## config.mk

```make
export PLATFORM = ihp-sg13g2
export DESIGN_NAME = spi_coeff_tx_flat
export DESIGN_NICKNAME = d
export VERILOG_FILES = /design/src/rtl/spi_coeff_tx_pkg.sv /design/src/rtl/spi_coeff_tx_if.sv /design/src/rtl/spi_coeff_tx_clk_tick.sv /design/src/rtl/spi_coeff_tx.sv /design/src/flat_wrapper.sv
export SDC_FILE = /design/constraint.sdc
export NUM_CORES = 1
export LEC_CHECK = 0
export ABC_AREA = 1
export BUFFER_PORTS_ARGS = -buffer_cell sg13g2_buf_1
export CORE_MARGIN = 35
export CORE_UTILIZATION = 50
export DETAILED_ROUTE_END_ITERATION = 10
export PLACE_DENSITY = 0.83
export SETUP_SLACK_MARGIN = 0.15
export SKIP_LAST_GASP = 1
export SLEW_MARGIN = 40
export SYNTH_ARGS = -nofsm -noshare
export SYNTH_HDL_FRONTEND = slang
export SYNTH_SLANG_ARGS = --single-unit
```

## constraint.sdc

```tcl
create_clock -name clk -period 1.2 [get_ports clk]
set_clock_uncertainty 0.2 [all_clocks]
set_input_delay 0.12 -clock clk [delete_from_list [all_inputs] [get_ports clk]]
set_output_delay 0.12 -clock clk [all_outputs]
set_load 0.05 [all_outputs]
```

## src/rtl/spi_coeff_tx_pkg.sv

```systemverilog
// Shared types and helpers for the SPI coefficient transmitter.
package fir_engine_pkg;

  typedef enum logic [2:0] {IDLE, SHIFT, NEXT, HOLD, GAP} spi_tx_state_t;

  localparam logic SPI_CS_ACTIVE = 1'b0;

  // Width of a counter that must hold values 0..n-1, never narrower than 1 bit.
  function automatic int cnt_width(input int n);
    return (n <= 2) ? 1 : $clog2(n);
  endfunction

endpackage

```

## src/rtl/spi_coeff_tx_if.sv

```systemverilog
// Ready/valid coefficient stream between a word source and the SPI transmitter.
interface spi_coeff_tx_if #(
  parameter int DataWidth = 8
) ();
  logic                 sValid;
  logic [DataWidth-1:0] sData;
  logic                 sLast;
  logic                 sReady;

  modport master (output sValid, output sData, output sLast, input sReady);
  modport slave  (input sValid, input sData, input sLast, output sReady);
endinterface

```

## src/rtl/spi_coeff_tx_clk_tick.sv

```systemverilog
// Half-period timer: counts ClkDiv cycles and flags the last one; restart_i rewinds it.
module spi_clk_tick
  import fir_engine_pkg::*;
#(
  parameter int ClkDiv = 2
) (
  input  logic clk,
  input  logic reset,
  input  logic restart_i,
  output logic tick_o
);

  localparam int CntW = cnt_width(ClkDiv);
  localparam logic [CntW-1:0] CntMax = CntW'(ClkDiv - 1);

  logic [CntW-1:0] cnt_q, cnt_d;

  assign tick_o = (cnt_q == CntMax);

  always_comb begin
    cnt_d = cnt_q + 1'b1;
    if (restart_i || tick_o) cnt_d = '0;
  end

  always_ff @(posedge clk) begin
    if (reset) cnt_q <= '0;
    else       cnt_q <= cnt_d;
  end

endmodule

```

## src/rtl/spi_coeff_tx.sv

```systemverilog
// SPI mode-0 master that serialises coefficient words MSB-first, one cs-low frame per set.
// Optional frame-length check and lenErr output when SPI_COEFF_TX_LENCHK_EN is defined.
module spi_coeff_tx
  import fir_engine_pkg::*;
#(
  parameter int NTaps     = 13,
  parameter int DataWidth = 8,
  parameter int ClkDiv    = 2
) (
  input  logic           clk,
  input  logic           reset,
  spi_coeff_tx_if.slave  s,
  output logic           cs,
  output logic           spiClk,
  output logic           mosi,
  output logic           busy,
  output logic           done
`ifdef SPI_COEFF_TX_LENCHK_EN
  , output logic         lenErr
`endif
);

  localparam int BitCntW = cnt_width(DataWidth + 1);
  localparam logic [BitCntW-1:0] BitLast = BitCntW'(DataWidth - 1);

  if (ClkDiv < 1 || DataWidth < 2 || NTaps < 1) begin : g_param_err
    $error("spi_coeff_tx: illegal parameter value");
  end

  spi_tx_state_t        state_q, state_d;
  logic [DataWidth-1:0] shift_q, shift_d;
  logic                 last_q, last_d;
  logic [BitCntW-1:0]   bit_cnt_q, bit_cnt_d;
  logic                 phase_q, phase_d;
  logic                 done_q, done_d;
  logic                 tick, restart, in_accept, ready, hs;

  assign in_accept = (state_q == IDLE) || (state_q == NEXT);
  assign ready     = ~reset & in_accept;
  assign s.sReady  = ready;
  assign hs        = s.sValid & ready;

  // Every state starts its own half-period from zero; IDLE/NEXT keep it parked.
  assign restart = (state_d != state_q) || in_accept;

  spi_clk_tick #(.ClkDiv(ClkDiv)) u_tick (
    .clk       (clk),
    .reset     (reset),
    .restart_i (restart),
    .tick_o    (tick)
  );

  always_comb begin
    state_d   = state_q;
    shift_d   = shift_q;
    last_d    = last_q;
    bit_cnt_d = bit_cnt_q;
    phase_d   = phase_q;
    done_d    = 1'b0;
    unique case (state_q)
      IDLE, NEXT: begin
        if (hs) begin
          state_d   = SHIFT;
          shift_d   = s.sData;
          last_d    = s.sLast;
          bit_cnt_d = '0;
          phase_d   = 1'b0;
        end
      end
      SHIFT: begin
        if (tick) begin
          if (!phase_q) begin
            phase_d = 1'b1;
          end else begin
            phase_d = 1'b0;
            // The final bit stays on mosi so NEXT can hold it.
            if (bit_cnt_q == BitLast) begin
              bit_cnt_d = '0;
              state_d   = last_q ? HOLD : NEXT;
            end else begin
              bit_cnt_d = bit_cnt_q + 1'b1;
              shift_d   = shift_q << 1;
            end
          end
        end
      end
      HOLD: begin
        if (tick) begin
          state_d = GAP;
          done_d  = 1'b1;
        end
      end
      GAP: begin
        if (tick) state_d = IDLE;
      end
      default: state_d = IDLE;
    endcase
  end

  always_ff @(posedge clk) begin
    if (reset) begin
      state_q   <= IDLE;
      shift_q   <= '0;
      last_q    <= 1'b0;
      bit_cnt_q <= '0;
      phase_q   <= 1'b0;
      done_q    <= 1'b0;
    end else begin
      state_q   <= state_d;
      shift_q   <= shift_d;
      last_q    <= last_d;
      bit_cnt_q <= bit_cnt_d;
      phase_q   <= phase_d;
      done_q    <= done_d;
    end
  end

  assign cs     = ((state_q == SHIFT) || (state_q == NEXT) || (state_q == HOLD)) ?
                  SPI_CS_ACTIVE : ~SPI_CS_ACTIVE;
  assign spiClk = (state_q == SHIFT) & phase_q;
  assign mosi   = shift_q[DataWidth-1];
  assign busy   = (state_q != IDLE);
  assign done   = done_q;

`ifdef SPI_COEFF_TX_LENCHK_EN
  // One spare count above NTaps so an over-long frame saturates distinctly.
  localparam int WordCntW = cnt_width(NTaps + 2);
  localparam logic [WordCntW-1:0] WordSat = WordCntW'(NTaps + 1);
  localparam logic [WordCntW-1:0] WordExp = WordCntW'(NTaps);

  logic [WordCntW-1:0] word_cnt_q, word_cnt_d;
  logic                len_err_q, len_err_d;

  always_comb begin
    word_cnt_d = word_cnt_q;
    len_err_d  = len_err_q;
    if ((state_d == IDLE) && (state_q != IDLE)) word_cnt_d = '0;
    else if (hs && (word_cnt_q != WordSat))     word_cnt_d = word_cnt_q + 1'b1;
    if (done_d)                                 len_err_d = (word_cnt_q != WordExp);
    else if (hs && (state_q == IDLE))           len_err_d = 1'b0;
  end

  always_ff @(posedge clk) begin
    if (reset) begin
      word_cnt_q <= '0;
      len_err_q  <= 1'b0;
    end else begin
      word_cnt_q <= word_cnt_d;
      len_err_q  <= len_err_d;
    end
  end

  assign lenErr = len_err_q;
`endif

endmodule
```

## src/flat_wrapper.sv

```systemverilog
// flat-port wrapper written by rule: the top's interface ports become plain ports
module spi_coeff_tx_flat import fir_engine_pkg::*;
#(
  parameter int NTaps     = 13,
  parameter int DataWidth = 8,
  parameter int ClkDiv    = 2
)
  (clk, reset, cs, spiClk, mosi, busy, done, s_sValid, s_sData, s_sLast, s_sReady);
  spi_coeff_tx_if #(.DataWidth(DataWidth)) s_i ();
  input  logic clk;
  input  logic reset;
  output logic cs;
  output logic spiClk;
  output logic mosi;
  output logic busy;
  output logic done;
  input wire logic [$bits(s_i.sValid)-1:0] s_sValid;
  input wire logic [$bits(s_i.sData)-1:0] s_sData;
  input wire logic [$bits(s_i.sLast)-1:0] s_sLast;
  output wire logic [$bits(s_i.sReady)-1:0] s_sReady;
  assign s_i.sValid = s_sValid;
  assign s_i.sData = s_sData;
  assign s_i.sLast = s_sLast;
  assign s_sReady = s_i.sReady;
  spi_coeff_tx #(.NTaps(NTaps), .DataWidth(DataWidth), .ClkDiv(ClkDiv)) u_core (.clk(clk), .reset(reset), .s(s_i), .cs(cs), .spiClk(spiClk), .mosi(mosi), .busy(busy), .done(done));
endmodule
```

## ihp-sg13g2_excerpts/config.mk

```make
# Some lines of ihp-sg13g2/config.mk
# The design's config.mk overrides what is set with ?=.
export DONT_USE_CELLS += \
sg13g2_lgcp_1 \
sg13g2_sighold \
sg13g2_slgcp_1 \
sg13g2_dfrbp_2
export IO_PLACER_V ?= Metal2
export IO_PLACER_H ?= Metal3
export CORE_MARGIN ?= 17.5
export PLACE_DENSITY ?= 0.65
export MIN_ROUTING_LAYER    ?= Metal2
export MAX_ROUTING_LAYER    ?= Metal5
```

## ihp-sg13g2_excerpts/tech.lef

```lef
# Some lines of ihp-sg13g2/lef/sg13g2_tech.lef
LAYER Metal1
  TYPE ROUTING ;
  DIRECTION HORIZONTAL ;
  PITCH 0.42 ;
  WIDTH 0.16 ;
END Metal1
LAYER Metal2
  TYPE ROUTING ;
  DIRECTION VERTICAL ;
  PITCH 0.48 ;
  WIDTH 0.20 ;
END Metal2
LAYER Metal3
  TYPE ROUTING ;
  DIRECTION HORIZONTAL ;
  PITCH 0.42 ;
  WIDTH 0.20 ;
END Metal3
LAYER Metal4
  TYPE ROUTING ;
  DIRECTION VERTICAL ;
  PITCH 0.48 ;
  WIDTH 0.20 ;
END Metal4
LAYER Metal5
  TYPE ROUTING ;
  DIRECTION HORIZONTAL ;
  PITCH 0.42 ;
  WIDTH 0.20 ;
END Metal5
# Some lines of ihp-sg13g2/lef/sg13g2_stdcell.lef
SITE CoreSite
  CLASS CORE ;
  SIZE 0.48 BY 3.78 ;
END CoreSite
```

## ihp-sg13g2_excerpts/setRC.tcl

```tcl
# Some lines of ihp-sg13g2/setRC.tcl
# Resistance in kohm and capacitance in pF, per um of wire. Final timing uses extracted values instead.
set_layer_rc -layer Metal2 -resistance 2.53519E-03 -capacitance 1.69121E-04
set_layer_rc -layer Metal3 -resistance 1.54329E-03 -capacitance 1.82832E-04
set_layer_rc -layer Metal4 -resistance 6.31424E-04 -capacitance 1.66454E-04
set_layer_rc -layer Metal5 -resistance 6.84051E-04 -capacitance 8.57431E-05
set_wire_rc -signal -resistance 2.07259E-03 -capacitance 1.73072E-04
set_wire_rc -clock -resistance 2.48603E-03 -capacitance 1.44812E-04
```

## ihp-sg13g2_excerpts/cells.lib

```liberty
/* An excerpt, not the whole library; the values are those that the flow read. Cells: for some kinds
   of gate, the type with the most total area after synthesis of the first run. It also covers part
   of the worst setup path after layout of the first run. Delay tables are given for some arcs of
   that path, cut to the rows and columns near its slews and loads. Everything else is left out. */
/* ihp-sg13g2/lib/sg13g2_stdcell_typ_1p20V_25C.lib */
library (sg13g2_stdcell_typ_1p20V_25C) {
  delay_model : table_lookup;
  capacitive_load_unit (1,pf);
  leakage_power_unit : "1pW";
  time_unit : "1ns";
  voltage_unit : "1V";
  input_threshold_pct_fall : 50;
  input_threshold_pct_rise : 50;
  nom_temperature : 25;
  nom_voltage : 1.2;
  output_threshold_pct_fall : 50;
  output_threshold_pct_rise : 50;
  slew_lower_threshold_pct_fall : 20;
  slew_lower_threshold_pct_rise : 20;
  slew_upper_threshold_pct_fall : 80;
  slew_upper_threshold_pct_rise : 80;
  operating_conditions (sg13g2_stdcell_typ_1p20V_25C) {
    process : 1;
    temperature : 25;
    voltage : 1.2;
  }
  lu_table_template (TIMING_DELAY_7x7ds1) {
    variable_1 : input_net_transition;
    variable_2 : total_output_net_capacitance;
  }
  cell (sg13g2_a21oi_1) {
    area : 9.072;
    cell_leakage_power : 114.477;
    pin (Y) {
      direction : "output";
      function : "!((A1*A2)+B1)";
      max_capacitance : 0.3;
    }
    pin (A1) {
      direction : "input";
      capacitance : 0.00301392;
      rise_capacitance : 0.00298592;
      fall_capacitance : 0.00304192;
    }
    pin (A2) {
      direction : "input";
      capacitance : 0.00304949;
      rise_capacitance : 0.00309582;
      fall_capacitance : 0.00300316;
    }
    pin (B1) {
      direction : "input";
      capacitance : 0.00287829;
      rise_capacitance : 0.0029488;
      fall_capacitance : 0.00280779;
    }
  }
  cell (sg13g2_buf_2) {
    area : 9.072;
    pin (X) {
      direction : "output";
      function : "A";
      max_capacitance : 0.6;
      timing () {
        related_pin : "A";
        timing_sense : positive_unate;
        timing_type : combinational;
        cell_fall (TIMING_DELAY_7x7ds1) {
          index_1 ("0.0966, 0.174");
          index_2 ("0.001, 0.0468");
          values ( \
            "0.0973287, 0.160149", \
            "0.121182, 0.185907" \
          );
        }
      }
    }
    pin (A) {
      direction : "input";
      capacitance : 0.00261926;
      rise_capacitance : 0.002663;
      fall_capacitance : 0.00257552;
    }
  }
  cell (sg13g2_dfrbpq_1) {
    area : 48.9888;
    cell_leakage_power : 510.516;
    pin (Q) {
      direction : "output";
      function : "IQ";
      max_capacitance : 0.3;
    }
    pin (CLK) {
      direction : "input";
      capacitance : 0.00276968;
      rise_capacitance : 0.00296935;
      fall_capacitance : 0.00253673;
    }
    pin (D) {
      direction : "input";
      capacitance : 0.00141962;
      rise_capacitance : 0.00140953;
      fall_capacitance : 0.00142972;
    }
    pin (RESET_B) {
      direction : "input";
      capacitance : 0.00508666;
      rise_capacitance : 0.00509659;
      fall_capacitance : 0.00507838;
    }
    ff (IQ,IQN) {
      clear : "RESET_B'";
      clocked_on : "CLK";
      next_state : "D";
    }
  }
  cell (sg13g2_dfrbpq_2) {
    area : 50.8032;
    pin (Q) {
      direction : "output";
      function : "IQ";
      max_capacitance : 0.6;
      timing () {
        related_pin : "CLK";
        timing_sense : non_unate;
        timing_type : rising_edge;
        cell_fall (TIMING_DELAY_7x7ds1) {
          index_1 ("0.0186, 0.0966, 0.174");
          index_2 ("0.001, 0.0468");
          values ( \
            "0.166796, 0.229169", \
            "0.204373, 0.266674", \
            "0.229688, 0.291984" \
          );
        }
      }
    }
    pin (CLK) {
      direction : "input";
      capacitance : 0.00277906;
      rise_capacitance : 0.00297907;
      fall_capacitance : 0.00254571;
    }
    pin (D) {
      direction : "input";
      capacitance : 0.00142328;
      rise_capacitance : 0.00141333;
      fall_capacitance : 0.00143324;
    }
    pin (RESET_B) {
      direction : "input";
      capacitance : 0.00513072;
      rise_capacitance : 0.00514108;
      fall_capacitance : 0.00512209;
    }
    ff (IQ,IQN) {
      clear : "RESET_B'";
      clocked_on : "CLK";
      next_state : "D";
    }
  }
  cell (sg13g2_nand2_2) {
    area : 10.8864;
    pin (Y) {
      direction : "output";
      function : "!(A*B)";
      max_capacitance : 0.6;
      timing () {
        related_pin : "A";
        timing_sense : negative_unate;
        timing_type : combinational;
        cell_fall (TIMING_DELAY_7x7ds1) {
          index_1 ("0.0186, 0.0966");
          index_2 ("0.001, 0.0468");
          values ( \
            "0.027759, 0.128487", \
            "0.0486642, 0.169885" \
          );
        }
      }
    }
    pin (A) {
      direction : "input";
      capacitance : 0.00559162;
      rise_capacitance : 0.00568422;
      fall_capacitance : 0.00549903;
    }
    pin (B) {
      direction : "input";
      capacitance : 0.00571313;
      rise_capacitance : 0.00595231;
      fall_capacitance : 0.00547395;
    }
  }
  cell (sg13g2_nand3_1) {
    area : 9.072;
    pin (Y) {
      direction : "output";
      function : "!(A*B*C)";
      max_capacitance : 0.3;
      timing () {
        related_pin : "A";
        timing_sense : negative_unate;
        timing_type : combinational;
        cell_fall (TIMING_DELAY_7x7ds1) {
          index_1 ("0.0186, 0.0966, 0.174");
          index_2 ("0.001, 0.0234");
          values ( \
            "0.0439296, 0.180243", \
            "0.0694206, 0.217081", \
            "0.0856332, 0.252329" \
          );
        }
      }
    }
    pin (A) {
      direction : "input";
      capacitance : 0.00287977;
      rise_capacitance : 0.00291574;
      fall_capacitance : 0.0028438;
    }
    pin (B) {
      direction : "input";
      capacitance : 0.00300949;
      rise_capacitance : 0.00311491;
      fall_capacitance : 0.00290407;
    }
    pin (C) {
      direction : "input";
      capacitance : 0.00297917;
      rise_capacitance : 0.00310025;
      fall_capacitance : 0.00285809;
    }
  }
  cell (sg13g2_nor2_1) {
    area : 7.2576;
    cell_leakage_power : 82.9235;
    pin (Y) {
      direction : "output";
      function : "!(A+B)";
      max_capacitance : 0.3;
    }
    pin (A) {
      direction : "input";
      capacitance : 0.00304068;
      rise_capacitance : 0.00301218;
      fall_capacitance : 0.00306918;
    }
    pin (B) {
      direction : "input";
      capacitance : 0.00291906;
      rise_capacitance : 0.00299277;
      fall_capacitance : 0.00284534;
    }
  }
  cell (sg13g2_nor2_2) {
    area : 10.8864;
    pin (Y) {
      direction : "output";
      function : "!(A+B)";
      max_capacitance : 0.3;
      timing () {
        related_pin : "A";
        timing_sense : negative_unate;
        timing_type : combinational;
        cell_rise (TIMING_DELAY_7x7ds1) {
          index_1 ("0.0186, 0.0966");
          index_2 ("0.001, 0.0234");
          values ( \
            "0.0393946, 0.106203", \
            "0.0627281, 0.136898" \
          );
        }
      }
      timing () {
        related_pin : "B";
        timing_sense : negative_unate;
        timing_type : combinational;
        cell_rise (TIMING_DELAY_7x7ds1) {
          index_1 ("0.0186, 0.0966");
          index_2 ("0.001, 0.0234");
          values ( \
            "0.0310609, 0.0993172", \
            "0.0515849, 0.133242" \
          );
        }
      }
    }
    pin (A) {
      direction : "input";
      capacitance : 0.00580332;
      rise_capacitance : 0.0057576;
      fall_capacitance : 0.00584904;
    }
    pin (B) {
      direction : "input";
      capacitance : 0.00560432;
      rise_capacitance : 0.00575112;
      fall_capacitance : 0.00545751;
    }
  }
}
```

* Word level (Yosys, flattened, before mapping)
Index checks and enable logic that the tools add are counted.
Word-level totals: output and inout bits 6, flip-flop bits (word level) 19, input port bits 12
Cells by class: reductions and logical operators 15, equal/unequal tests 10, add/sub/neg operators 2, muxes and demuxes 24, bitwise gates (word level) 5
Operator list (number):
- $mux 8 | 4
- $mux 3 | 6
- $mux 4 | 4
- $pmux 8 s2 | 1
- $pmux 3 s4 | 1
- $pmux 4 s2 | 1
- $eq 3x2->1 const B | 2
- $mux 1 | 6
- $reduce_or 2->1 | 3
- $logic_or 1x1->1 | 5
- $reduce_and 5->1 | 1
- $add 4x1->4 const B | 1
- $eq 4x3->1 const B | 1
- $ne 2x1->1 const B | 2
- $ne 2x2->1 const B | 2
- $reduce_and 4->1 | 1
- $and 1x1->1 | 3
- $eq 3x1->1 const B | 1
- $eq 3x3->1 const B | 1
- $logic_not 3->1 | 1
- $ne 3x3->1 | 1
- $reduce_and 3->1 | 1
- $reduce_bool 3->1 | 1
- $not 1->1 | 2
- other kinds (4) | 4

* Logic depth before layout (Yosys ltp)
Gate-level depths: netlist of the first run.
word-level depth 10, depth in mapped cells 10, mapped depth without buffers 8

* By module
From an unflattened synthesis of the first run, not the netlist that was laid out.
Second synthesis, totals: cells, all modules 142, area, all modules 2001.2 µm²
By module, submodules not included:
- spi_coeff_tx | area an instance 1928.7 µm², sequential area each 881.8 µm², instances 1, cells an instance 139
- spi_clk_tick | area an instance 72.6 µm², sequential area each 49.0 µm², instances 1, cells an instance 3

* Worst setup path before layout of the first run
Ideal clock, no wire load.
path kind reg-to-reg, start point reg u_core.state_q[0], end point reg u_core.bit_cnt_q[0], path buffers 1, cell stages (with the launch flop) 8, arrival time 1.156 ns, setup slack -0.288 ns, setup time 0.132 ns, required time 0.868 ns, cell sequence dfrbpq_1 -> nand2_2 -> nor2_2 -> inv_2 -> buf_4 -> nor2_1 -> a21oi_1 -> nor3_1
Between the ends: word-level cells in the longest chain between the ends 6
RTL lines:
- from (decl) | line spi_coeff_tx.sv:30 | spi_tx_state_t state_q, state_d;
- from (signal assigned) | line spi_coeff_tx.sv:109 | state_q <= state_d;
- $eq 3x2->1 / $logic_not 3->1 (equally long branches) | line spi_coeff_tx.sv:38, spi_coeff_tx.sv:60
- $logic_or 1x1->1 | line spi_coeff_tx.sv:38 | assign in_accept = (state_q == IDLE) || (state_q == NEXT);
- $and 1x1->1 | line spi_coeff_tx.sv:39 | assign ready = ~reset & in_accept;
- $and 1x1->1 | line spi_coeff_tx.sv:41 | assign hs = s.sValid & ready;
- $ne 2x1->1 (no source line)
- $reduce_and 4->1 (no source line)
- to (signal assigned) | line spi_coeff_tx.sv:112 | bit_cnt_q <= bit_cnt_d;
- to (decl) | line spi_coeff_tx.sv:33 | logic [BitCntW-1:0] bit_cnt_q, bit_cnt_d;
Several ways; a longest one is shown, not always the timed one. A chain may end at the register's enable or synchronous reset.

* Worst setup path in the final report of the first run
start point reg u_core.state_q[0], end point reg u_core.shift_q[7]
Between the ends: word-level cells in the longest chain between the ends 6
RTL lines:
- $eq 3x2->1 / $logic_not 3->1 (equally long branches) | line spi_coeff_tx.sv:38, spi_coeff_tx.sv:60
- $logic_or 1x1->1 | line spi_coeff_tx.sv:38
- $and 1x1->1 | line spi_coeff_tx.sv:39
- $and 1x1->1 | line spi_coeff_tx.sv:41
- $ne 2x1->1 (no source line)
- $reduce_and 5->1 (no source line)
- to (signal assigned) | line spi_coeff_tx.sv:110 | shift_q <= shift_d;
- to (decl) | line spi_coeff_tx.sv:31 | logic [DataWidth-1:0] shift_q, shift_d;
Several ways; a longest one is shown, not always the timed one.

* The excerpt's cells in the synthesized netlist of the first run
Cells by type:
- dfrbpq_1 | number 19, area 930.8 µm²
- a21oi_1 | number 17, area 154.2 µm²
- nor2_1 | number 21, area 152.4 µm²
- nand2_2 | number 6, area 65.3 µm²
- nand3_1 | number 5, area 45.4 µm²
- nor2_2 | number 4, area 43.5 µm²
- types not in the excerpt (15) | number 65, area 551.5 µm²
- total | number 137, area 1943.2 µm²

* Worst setup path after layout of the first run, arc by arc
With extracted wires. A load is pins plus wire; the timer also models wire resistance, so a delay can differ from the table's value at that load.
Start of the path: path kind reg-to-reg, clock arrival at the launching flip-flop 0.1957 ns
Arcs:
- dfrbpq_2 | timing arc CLK to Q, transitions rise to fall, input wire delay 0.0000 ns, slew at the input 0.0704 ns, output load 0.0240 pF, cell delay 0.2228 ns
- nor2_2 | timing arc A to Y, transitions fall to rise, input wire delay 0.0004 ns, slew at the input 0.0493 ns, output load 0.0076 pF, cell delay 0.0692 ns
- nand3_1 | timing arc B to Y, transitions rise to fall, input wire delay 0.0001 ns, slew at the input 0.0554 ns, output load 0.0116 pF, cell delay 0.1315 ns
- nand2_2 | timing arc A to Y, transitions fall to rise, input wire delay 0.0001 ns, slew at the input 0.1171 ns, output load 0.0072 pF, cell delay 0.0546 ns
- nand3_1 | timing arc A to Y, transitions rise to fall, input wire delay 0.0000 ns, slew at the input 0.0425 ns, output load 0.0164 pF, cell delay 0.1476 ns
- buf_2 | timing arc A to X, transitions fall to fall, input wire delay 0.0001 ns, slew at the input 0.1547 ns, output load 0.0323 pF, cell delay 0.1589 ns
- nand2_2 | timing arc B to Y, transitions fall to rise, input wire delay 0.0004 ns, slew at the input 0.0642 ns, output load 0.0106 pF, cell delay 0.0548 ns
- nand2_2 | timing arc A to Y, transitions rise to fall, input wire delay 0.0002 ns, slew at the input 0.0419 ns, output load 0.0071 pF, cell delay 0.0482 ns
- nor2_2 | timing arc B to Y, transitions fall to rise, input wire delay 0.0001 ns, slew at the input 0.0540 ns, output load 0.0058 pF, cell delay 0.0562 ns
At the end point: arrival time 1.1410 ns, required time 1.0634 ns, setup slack -0.0776 ns

==> results of run 1 <==
cell families (layout without fill, tap and decap cells):
| kind of cell | Yosys count | after routing |
|---|---|---|
| buffers and inverters | 23 | 83 |
| AOI/OAI and AO/OA | 22 | 22 |
| other | 1 | 19 |
| and+or+nand+nor | 72 | 72 |
| DFF | 19 | 19 |
flip-flops by register name, summed over array words and instances (netlist names):
name / flops
u_core.phase_q: 1
u_core.last_q: 1
u_core.u_tick.tick_o: 1
u_core.done: 1
u_core.state_q: 3
u_core.shift_q: 8
u_core.bit_cnt_q: 4
per-layer routing:
| metal | vias up | GRT usage [%] | share of wire [%] | wire (um) |
|---|---|---|---|---|
| Metal3 | 49 | 5.03 | 38 | 1700 |
| Metal2 | 487 | 8.38 | 54 | 2380 |
| Metal5 | - | 0 | 0.20 | 9 |
| Metal1 | 583 | - | - | - |
| Metal4 | 2 | 0.0506 | 7.4 | 327 |
cell usage in the layout, fill, tap and decap left out, drive strengths merged:
master,count
nand4,1
a22oi,1
buf,58
dlygate4sd3,5
o21ai,4
nor3,5
tiehi,19
nand3,5
nor2,25
dfrbpq,19
nand2,25
inv,20
a21oi,17
nor2b,10
nor4,1
what timing repair did:
item,in CTS,in global routing
setup buffers,13,5
resized for setup,27,14
endpoints found under the setup margin,19,22
hold buffers,4,1
pin swaps,12,7
hold endpoints to repair,3,1
cell type report:
type / instances / share of cell area, %
clock buffer: 6 / 1.94
clock inverter: 1 / 0.201
inverter: 19 / 4.69
multi-input combinational: 94 / 33.1
sequential: 19 / 34.5
tie: 19 / 5.09
timing repair buffer: 57 / 20.4
stage by stage:
stage          cells  instance area (um2)
2_1_floorplan    155                 2100
6_report         215                 2710
3_5_place_dp     185                 2270
5_1_grt          215                 2710
3_3_place_gp     185                 2270
4_1_cts          209                 2590
power breakdown:
group / total, mW / internal, mW / switching (mW)
Clock: 0.239 / 0.0949 / 0.144
Combinational: 0.227 / 0.0996 / 0.127
Sequential: 0.897 / 0.888 / 0.00862
worst paths after layout:
kind	from	to	slack (ps)	cells after the start
worst max register to register	u_core.state_q[0]$_SDFF_PP0_	u_core.shift_q[7]$_SDFFE_PP0P_	-80	8
worst min-delay path	s_sData[5]	u_core.shift_q[5]$_SDFFE_PP0P_	10	4
worst max-delay path	u_core.state_q[0]$_SDFF_PP0_	u_core.shift_q[7]$_SDFFE_PP0P_	-80	8
worst min register to register	u_core.bit_cnt_q[3]$_SDFFE_PP0P_	u_core.bit_cnt_q[3]$_SDFFE_PP0P_	90	1
worst min-delay path: stages:
cell and delay [ps]:
buf_1 50, a21oi_1 70, nor2b_1 100, nor2_1 40
==> summary.md, run 1 <==
| Metric | Value |
|---|---|
| Drt first pass iters | `4` |
| Largest family of logic cells by synthesized area | `simple AND/OR/NAND/NOR gates` |
| Total track usage | `under 10%` |
| HP Class | `in -> reg` |
| WHS | `10.7 ps` |
| DR iter-0 viols | `119` |
| Crit. End Element | `flop` |
| CTS H-tree depth | `2` |
| Vias in the first global route | `1114` |
| Sequential area share after synthesis | `between 40% and 50%` |
| Synth top cells by count | `nor2_1 (21), dfrbpq_1 (19), nand2_1 (19), a21oi_1 (17), inv_1 (16)` |
| Post-DP HPWL | `slightly below 3 mm` |
| I/O Buffers | `17` |
| Critical Path RT | `between 1000 and 1500 ps` |
| Slew Limit Fails | `0` |
| Vias/cell | `5.21` |
| CTS tree | `done` |
| Reg area | `934 um2` |
| Largest net degree at the start of global routing | `9` |
| Area growth, synth to finish | `39.3%` |
| Tap cells | `0` |
| Area contributors post-synth | `dfrbpq_1 (48%), a21oi_1 (7.9%), nor2_1 (7.8%)` |
| Least-Margin Pin Slew | `225 ps` |
| NumNets Final | `227` |
| Total chip power | `around 1.4 mW` |
| Failing checks | `setup timing` |
| Share of layout cells above drive strength 1 | `between 20% and 30%` |
| Cells after Synth | `137` |
| Die width | `approximately 130 um` |
| Arrival @ worst endpoint | `1140 ps` |
| TritonCTS Buffers | `5` |
| Die area | `17500 um2` |
| Fill count | `~140` |
| RSZ-0062 raised after global routing | `true` |
| Initial Utilization | `a little under three fifths` |
| Worst slack at placement | `-12.5 ps` |
| Final WL | `approximately 4.4 mm` |
| Initial antenna violation count | `0` |
| RD Place Congestion | `roughly 0.50` |
| Most used cell, CP | `nand2_2` |
| Yosys reg bits | `19` |
| Post-synth top flop | `dfrbpq_1` |
| First-pass GRT wire length | `approximately 6.6 mm` |
| Share of the synthesized area in the top cell type | `between 40% and 50%` |
| WS Path Type | `reg -> reg` |
| Max-slew headroom | `~90%` |
| Multi-input logic area | `roughly 900 um2` |
| Final Hold Fails | `0` |
| Die Ht | `132 um` |
| Simple-Gate Fraction of Synth Area | `31.4%` |
| Power Density | `503 nW/um2` |
| Worst path buffer plus inverter count | `1` |
| Clock latency on the worst-skew pair | `200 ps` |
| CTS clk-pin slew, worst paths | `70 ps` |
| Worst path slowest cell | `dfrbpq_2` |
| Detail Route Antenna Nets | `0` |
| Clock Sinks | `19` |
| Status | `complete, but fails checks` |
| CP Cell Sequence | `nor2_2, nand3_1, nand2_2, nand3_1, buf_2, nand2_2, nand2_2, nor2_2` |
| N_diodes | `0` |
| Std cell rows | `15` |
| Post-synth top area cell | `dfrbpq_1` |
| Max-fanout violation count | `0` |
| FMAX | `between 700 and 800 MHz` |
| Final Setup Violations | `8` |
| Library cells used by synthesis | `21` |
| Post-Syn Area | `slightly below 2000 um2` |
| Maxcap violations | `0` |
| CTS Buffer Depth | `2` |
| DRC | `0` |
| Worst vdd ir | `about 4.7 mV` |
| Startpoint types | `flop` |
| Worst Path Max Fanout | `5` |
| Slowest stage delay, CP | `around 220 ps` |
| Final worst slack | `-77.6 ps` |
| Routed WL per cell | `20.5 um` |
| CP top delay family | `simple AND/OR/NAND/NOR gates` |
| Final period utilization | `106%` |
| Compound-Gate Fraction of Synth Area | `about 10%` |
| YS warnings | `1` |
| Syn_area_per_cell | `between 10 and 15 um2` |
| Minimum clock period | `1280 ps` |
| Clock root cell | `buf_2` |
| # IOs | `18` |
| Pleak | `between 70 and 80 nW` |
| Top-count cell post-synth | `nor2_1` |
| Final setup TNS | `-360 ps` |
| Post-layout util | `a little under 80%` |
| Mux share of post-synthesis cell area | `0%` |
| Core ar. | `approximately 3500 um2` |
| Via count | `between 1k and 1.5k` |
| XOR/XNOR Fraction of Synth Area | `0%` |
| Gr ovfl total | `0` |
Power figures use the tool's default switching activity.
==> inputs of run 2 (changes only) <==
--- a/config.mk
+++ b/config.mk
@@ -5,12 +5,11 @@
 export SDC_FILE = /design/constraint.sdc
 export NUM_CORES = 1
 export LEC_CHECK = 0
-export ABC_AREA = 1
 export BUFFER_PORTS_ARGS = -buffer_cell sg13g2_buf_1
 export CORE_MARGIN = 35
 export CORE_UTILIZATION = 50
 export DETAILED_ROUTE_END_ITERATION = 10
-export PLACE_DENSITY = 0.83
+export PLACE_DENSITY = 0.82
 export SETUP_SLACK_MARGIN = 0.15
 export SKIP_LAST_GASP = 1
 export SLEW_MARGIN = 40
==> summary.md, run 2 <==
| Metric | Value |
|---|---|
| Status | `complete, but fails checks` |
| Failing checks | `setup timing` |
| Fin area | `2960 um2 (+9.3%)` |
| Dpl cells | `183 (-1.1%)` |
| Initial antenna violation count | `0 (unchanged)` |
| Share of the synthesized area in the top cell type | `43.8% (-4.1 points)` |
| FMAX | `799 MHz (+2.1%)` |
| Startpoint types | `flop` |
| Clock latency on the worst-skew pair | `200 ps (about the same)` |
| Reg area | `940 um2 (+0.58%)` |
| Die width | `135 um (+2.1%)` |
| Largest regs | `u_core.shift_q x8, u_core.bit_cnt_q x4, u_core.state_q x3` |
| Pleak | `87.1 nW (+22%)` |
| Metal2 Track Usage GR | `9.80% (+1.4 points)` |
| CP Cell Sequence | `buf_8, nor2b_2, buf_2, buf_2, nand3_1, a21oi_1, mux2_1` |
| WS Path Type | `reg -> reg` |
| Post-synth top flop | `dfrbpq_1` |
| Most frequent cells in the layout | `buf_1 (32), tiehi (19), buf_2 (15), dfrbpq_1 (14)` |
| Power Density | `446 nW/um2 (-11%)` |
| RSZ-0062 raised after global routing | `true` |
| Max reg flops | `8 (unchanged)` |
| RD Place Congestion | `0.481 (-2.9%)` |
| # IOs | `18 (unchanged)` |
| Gr ovfl total | `0 (unchanged)` |
| Vias/cell | `6.03 (+16%)` |
| Fin cells | `208 (-3.3%)` |
| Detail Route Antenna Nets | `0 (unchanged)` |
| Crit. End Element | `flop` |
| Minimum clock period | `1250 ps (-26.2 ps)` |
| Maxcap violations | `0 (unchanged)` |
| Max-slew headroom | `91.1% (about the same)` |
| Post-DP HPWL | `3.41 mm (+16%)` |
| Most flop-heavy register | `u_core.shift_q` |
| Initial Utilization | `54.2% (-1.2 points)` |
| Worst vdd ir | `3.36 mV (-29%)` |
| Final Setup Violations | `13 (+5)` |
| Multi-input logic area | `1070 um2 (+19%)` |
| Least-Margin Pin Slew | `224 ps (-1.23 ps)` |
| First-pass GRT wire length | `7.65 mm (+15%)` |
| Die Ht | `135 um (+2.1%)` |
| Via count | `1255 (+12%)` |
| Arrival @ worst endpoint | `1130 ps (about the same)` |
| CTS H-tree depth | `2 (unchanged)` |
| Final worst slack | `-51.4 ps (+26.2 ps)` |
| Post-Syn Area | `2120 um2 (+9.2%)` |
| Worst path slowest cell | `dfrbpq_2` |
| Final Hold Fails | `0 (unchanged)` |
| Area contributors post-synth | `dfrbpq_1 (44%), mux2_1 (6.8%), a21oi_1 (6.0%)` |
| Most common cell after layout, fill and taps aside | `buf_1` |
| YS warnings | `1 (unchanged)` |
| Routed WL per cell | `25.2 um (+23%)` |
| Fill count | `151 (+4.9%)` |
| CTS Buffer Depth | `2 (unchanged)` |
| Metal2 wire length | `2.91 mm (+22%)` |
| DP Area | `2470 um2 (+8.5%)` |
| Library cells used by synthesis | `29 (+38%)` |
| Slew Limit Fails | `0 (unchanged)` |
| Syn_area_per_cell | `15.8 um2 (+12%)` |
| Worst slack at placement | `-32.5 ps (-20.0 ps)` |
| Metal3 GRT Util | `5.21% (+0.18 points)` |
| Std cell rows | `16 (+1)` |
| Tap cells | `0 (unchanged)` |
| Clock root cell | `buf_2` |
| Sequential area share after synthesis | `43.8% (-4.1 points)` |
| Die area | `18300 um2 (+4.3%)` |
| Clock Sinks | `19 (unchanged)` |
| Yosys reg bits | `19 (unchanged)` |
| GR peak layer | `Metal2` |
| Wire length on Metal3 | `1.96 mm (+15%)` |
| Max-fanout violation count | `0 (unchanged)` |
| CTS tree | `done` |
| Wire length on Metal4 | `369 um (+13%)` |
| Slowest stage delay, CP | `210 ps (about the same)` |
| Top-count cell post-synth | `dfrbpq_1` |
| Cells after Synth | `134 (-2.2%)` |
| Core ar. | `3920 um2 (+12%)` |
| Metal4 usage | `0.324% (+0.27 points)` |
| N_diodes | `0 (unchanged)` |
| Largest net degree at the start of global routing | `9 (unchanged)` |
| Vias in the first global route | `1172 (+5.2%)` |
| Final WL | `5.24 mm (+19%)` |
| Area growth, synth to finish | `39.4% (about the same)` |
| DR iter-0 viols | `98 (-18%)` |
| CTS clk-pin slew, worst paths | `70 ps (about the same)` |
| Critical Path RT | `1080 ps (+20 ps)` |
| DRC | `0 (unchanged)` |
| TritonCTS Buffers | `5 (unchanged)` |
| Synth top cells by count | `dfrbpq_1 (19), a21oi_1 (14), o21ai_1 (13)` |
| Post-synth top area cell | `dfrbpq_1` |
| I/O Buffers | `17 (unchanged)` |
| Drt first pass iters | `4 (unchanged)` |
| Final period utilization | `104% (-2.2 points)` |
| Total track usage | `3.70% (+0.42 points)` |
| Most used cell, CP | `buf_2` |
| HP Class | `in -> reg` |
| NumNets Final | `221 (-2.6%)` |
| Share of layout cells above drive strength 1 | `25.0% (-2.4 points)` |
| Worst Path Max Fanout | `7 (+2)` |
==> run 2: where the power goes <==
group | switching (mW) | internal, mW
clock | 0.151 | 0.0858
sequential | 0.00968 | 0.878
combinational | 0.0991 | 0.0955
total | 0.260 | 1.06
==> run 2: worst paths after layout <==
kind	startpoint	endpoint	slack, ps	cells after the start
setup / recovery	u_core.state_q[1]$_SDFF_PP0_	u_core.shift_q[3]$_SDFFE_PP0P_	-50	7
hold / removal	s_sData[6]	u_core.shift_q[6]$_SDFFE_PP0P_	10	4
setup reg to reg	u_core.state_q[1]$_SDFF_PP0_	u_core.shift_q[3]$_SDFFE_PP0P_	-50	7
hold reg to reg	u_core.bit_cnt_q[3]$_SDFFE_PP0P_	u_core.bit_cnt_q[3]$_SDFFE_PP0P_	100	2
==> run 2: critical path, delay by kind of cell (launching register included) <==
family	cells	cell delay, ps
and+or+nand+nor	2	180
muxes	1	120
buffers and inverters	3	300
DFF	1	210
AOI/OAI and AO/OA	1	120
==> run 2: logic make-up (layout without fill, tap and decap cells) <==
logic type | after synthesis | in the layout | share of synthesized area [%]
and+or+nand+nor | 59 | 59 | 26.1
AOI/OAI and AO/OA | 32 | 32 | 14.5
DFF | 19 | 19 | 43.8
buffers and inverters | 15 | 71 | 8.38
muxes | 8 | 8 | 6.84
other | 1 | 19 | 0.342
==> run 2: cell type report <==
type / count / area share (%)
Multi-Input combinational cell: 99 / 36.0
Tie cell: 19 / 4.66
Clock inverter: 1 / 0.184
Inverter: 5 / 1.04
Clock buffer: 5 / 1.53
Timing Repair Buffer: 60 / 24.8
Sequential cell: 19 / 31.8
==> run 2: what timing repair did <==
action / 4_1_cts / 5_1_grt
gates resized for setup: 27 / 19
hold endpoints to repair: 2 / 1
endpoints found under the setup margin: 21 / 22
pin swaps: 11 / 7
hold buffers: 3 / 1
setup buffers: 14 / 1
==> run 2: through the flow <==
| stage | power, mW | hold slack (ps) | TNS (ps) | utilization, % |
|---|---|---|---|---|
| 6_report | 1.32 | 14.6 | -367 | 75.5 |
| 5_1_grt | 1.36 | 5.33 | -1140 | 75.5 |
| 4_1_cts | 1.30 | 3.23 | -10.9 | 72.4 |
| 3_5_place_dp | 1.05 | 63.5 | -32.5 | 62.9 |
| 3_3_place_gp | 1.04 | 59.5 | 0 | 62.9 |
| 2_1_floorplan | 1.01 | 18.7 | -520 | - |
==> run 2: layer usage <==
layer,part of all wire (%),vias up
Metal1,-,612
Metal2,55,579
Metal3,37,62
Metal4,7.0,2
Metal5,0.057,-
==> inputs of run 3 (changes only) <==
--- a/config.mk
+++ b/config.mk
@@ -8,6 +8,7 @@
 export BUFFER_PORTS_ARGS = -buffer_cell sg13g2_buf_1
 export CORE_MARGIN = 35
 export CORE_UTILIZATION = 50
+export CTS_BUF_LIST = sg13g2_buf_16
 export DETAILED_ROUTE_END_ITERATION = 10
 export PLACE_DENSITY = 0.82
 export SETUP_SLACK_MARGIN = 0.15
==> summary.md, run 3 (synthesized netlist as in run 2, its figures left out) <==
| Metric | Value |
|---|---|
| Status | `complete, but fails checks` |
| Failing checks | `setup timing` |
| Fill count | `163 (+7.9%)` |
| Worst Hold Depth | `3 (-1)` |
| Total chip power | `1.90 mW (+44%)` |
| CTS clk-pin slew, worst paths | `20 ps (-50 ps)` |
| Vias in the first global route | `1077 (-8.1%)` |
| Initial Utilization | `54.2% (unchanged)` |
| Slew Limit Fails | `0 (unchanged)` |
| Final worst slack | `-9.87 ps (+41.6 ps)` |
| Initial antenna violation count | `0 (unchanged)` |
| NumNets Final | `211 (-4.5%)` |
| Final setup TNS | `-9.87 ps (+357 ps)` |
| Critical R2R Launch | `u_core.state_q[1]$_SDFF_PP0_` |
| Final Hold Fails | `0 (unchanged)` |
| Worst vdd ir | `7.33 mV (+120%)` |
| Std cell rows | `16 (unchanged)` |
| Most frequent cells in the layout | `buf_1 (33), tiehi (19), dfrbpq_1 (16), o21ai_1 (13), a21oi_1 (13)` |
| Final Setup Violations | `1 (-12)` |
| Routed WL per cell | `24.3 um (-3.8%)` |
| Gr ovfl total | `0 (unchanged)` |
| N_diodes | `0 (unchanged)` |
| Final period utilization | `101% (-3.5 points)` |
| Maxcap violations | `0 (unchanged)` |
| CTS Buffer Depth | `2 (unchanged)` |
| Tap cells | `0 (unchanged)` |
| Hold Path Sink | `u_core.last_q$_SDFFE_PP0P_` |
| Clock Sinks | `19 (unchanged)` |
| Most flop-heavy register | `u_core.shift_q` |
| Share of layout cells above drive strength 1 | `20.7% (-4.3 points)` |
| Detail Route Antenna Nets | `0 (unchanged)` |
| Clock root cell | `buf_16` |
| WHS | `76.4 ps (+61.8 ps)` |
| HP Class | `in -> reg` |
| Max-slew headroom | `91.1% (about the same)` |
| I/O Buffers | `17 (unchanged)` |
| WS Path Type | `reg -> reg` |
| RSZ-0062 raised after global routing | `true` |
| CTS tree | `done` |
| Arrival @ worst endpoint | `1010 ps (-120 ps)` |
| Crit. End Element | `flop` |
| Largest net degree at the start of global routing | `9 (unchanged)` |
| Vias/cell | `5.81 (-3.7%)` |
| Minimum clock period | `1210 ps (-41.6 ps)` |
| Via count | `1151 (-8.3%)` |
| Critical Path RT | `1000 ps (-80 ps)` |
| Reg2Reg Depth | `5 (-2)` |
| Min-delay src | `reset` |
| FF-to-FF setup slack | `-10 ps (+40 ps)` |
| Power Density | `651 nW/um2 (+46%)` |
| Pleak | `87.8 nW (+0.71%)` |
| Post-layout util | `74.3% (-1.2 points)` |
| FMAX | `827 MHz (+3.4%)` |
| DR iter-0 viols | `69 (-30%)` |
| First-pass GRT wire length | `7.18 mm (-6.2%)` |
| Worst Path Max Fanout | `3 (-4)` |
| Critical R2R Capture | `u_core.bit_cnt_q[2]$_SDFFE_PP0P_` |
| Largest regs | `u_core.shift_q x8, u_core.bit_cnt_q x4, u_core.state_q x3` |
| Die area | `18300 um2 (unchanged)` |
| Post-DP HPWL | `3.41 mm (unchanged)` |
| Startpoint types | `flop` |
| Die width | `135 um (unchanged)` |
| Least-Margin Pin Slew | `223 ps (-0.824 ps)` |
| Total track usage | `3.60% (-0.10 points)` |
| Core ar. | `3920 um2 (unchanged)` |
| Drt first pass iters | `4 (unchanged)` |
| TritonCTS Buffers | `5 (unchanged)` |
| Most common cell after layout, fill and taps aside | `buf_1` |
| Die Ht | `135 um (unchanged)` |
| DRC | `0 (unchanged)` |
| Clock latency on the worst-skew pair | `130 ps (-70 ps)` |
| # IOs | `18 (unchanged)` |
| Max reg flops | `8 (unchanged)` |
| Final WL | `4.80 mm (-8.4%)` |
| RD Place Congestion | `0.481 (unchanged)` |
| CTS H-tree depth | `2 (unchanged)` |
| Area growth, synth to finish | `37.2%` |
| Max-fanout violation count | `0 (unchanged)` |
-- run 3: changes by cell type in the layout (fill, tap and decap cells not counted) --
cell,before,now
buf_1,32,33
buf_16,2,5
buf_2,15,6
buf_8,9,6
dfrbpq_1,14,16
dfrbpq_2,5,3
dlygate4sd3_1,4,2
nand2_1,9,8
nand2_2,2,3
nand2b_1,3,4
nand2b_2,1,0
-- run 3: area by class of cell --
type / instances / area, um2 / share of cell area (%)
Sequential cell: 19 / 936 / 32.1
Inverter: 5 / 30.8 / 1.06
Timing Repair Buffer: 50 / 512 / 17.6
Tie cell: 19 / 138 / 4.74
Multi-Input combinational cell: 99 / 1060 / 36.5
Clock buffer: 5 / 227 / 7.79
Clock inverter: 1 / 5.44 / 0.187
-- run 3: repair_timing --
item                                   CTS  global route
endpoints found under the hold margin    2             0
hold buffers                             2             0
setup endpoints to repair               21            22
setup buffers                            4             3
pin swaps                                4             5
resized for setup                       16            13
-- run 3: where the power goes --
group	internal [mW]	total [mW]	switching (mW)
logic	0.0805	0.174	0.0937
registers	0.888	0.897	0.00919
clock network	0.608	0.825	0.217
-- run 3: worst max-delay path by stage --
stage / startpoint / end / slack [ps]
floorplan: u_core.state_q[0]$_SDFF_PP0_ / u_core.shift_q[1]$_SDFFE_PP0P_ / -70
global placement: s_sValid / u_core.shift_q[1]$_SDFFE_PP0P_ / 30
detailed placement: u_core.state_q[0]$_SDFF_PP0_ / u_core.shift_q[4]$_SDFFE_PP0P_ / -30
CTS: u_core.state_q[0]$_SDFF_PP0_ / u_core.shift_q[4]$_SDFFE_PP0P_ / 10
global route: u_core.state_q[1]$_SDFF_PP0_ / spiClk / -40
finish: u_core.state_q[1]$_SDFF_PP0_ / u_core.bit_cnt_q[2]$_SDFFE_PP0P_ / -10
-- run 3: layer usage --
metal,up-vias,GRT usage (%),routed length [um]
Metal4,0,0.224,299
Metal5,-,0,0
Metal2,505,10.2,2750
Metal3,47,4.62,1750
Metal1,599,-,-
-- run 3: critical path, cell delays in order (launching register included) --
cell,delay [ps]
dfrbpq_2,190
nand2b_1,140
buf_1,120
or4_1,190
or4_1,190
o21ai_1,50
-- run 3: per-stage QoR --
| stage | cells | instance area [um2] | setup WS [ps] |
|---|---|---|---|
| finish | 198 | 2910 | -9.87 |
| global route | 198 | 2910 | -40.8 |
| CTS | 195 | 2840 | 13.4 |
| detailed placement | 183 | 2470 | -32.5 |
| global placement | 183 | 2470 | 26.4 |
| floorplan | 152 | 2260 | -66.3 |
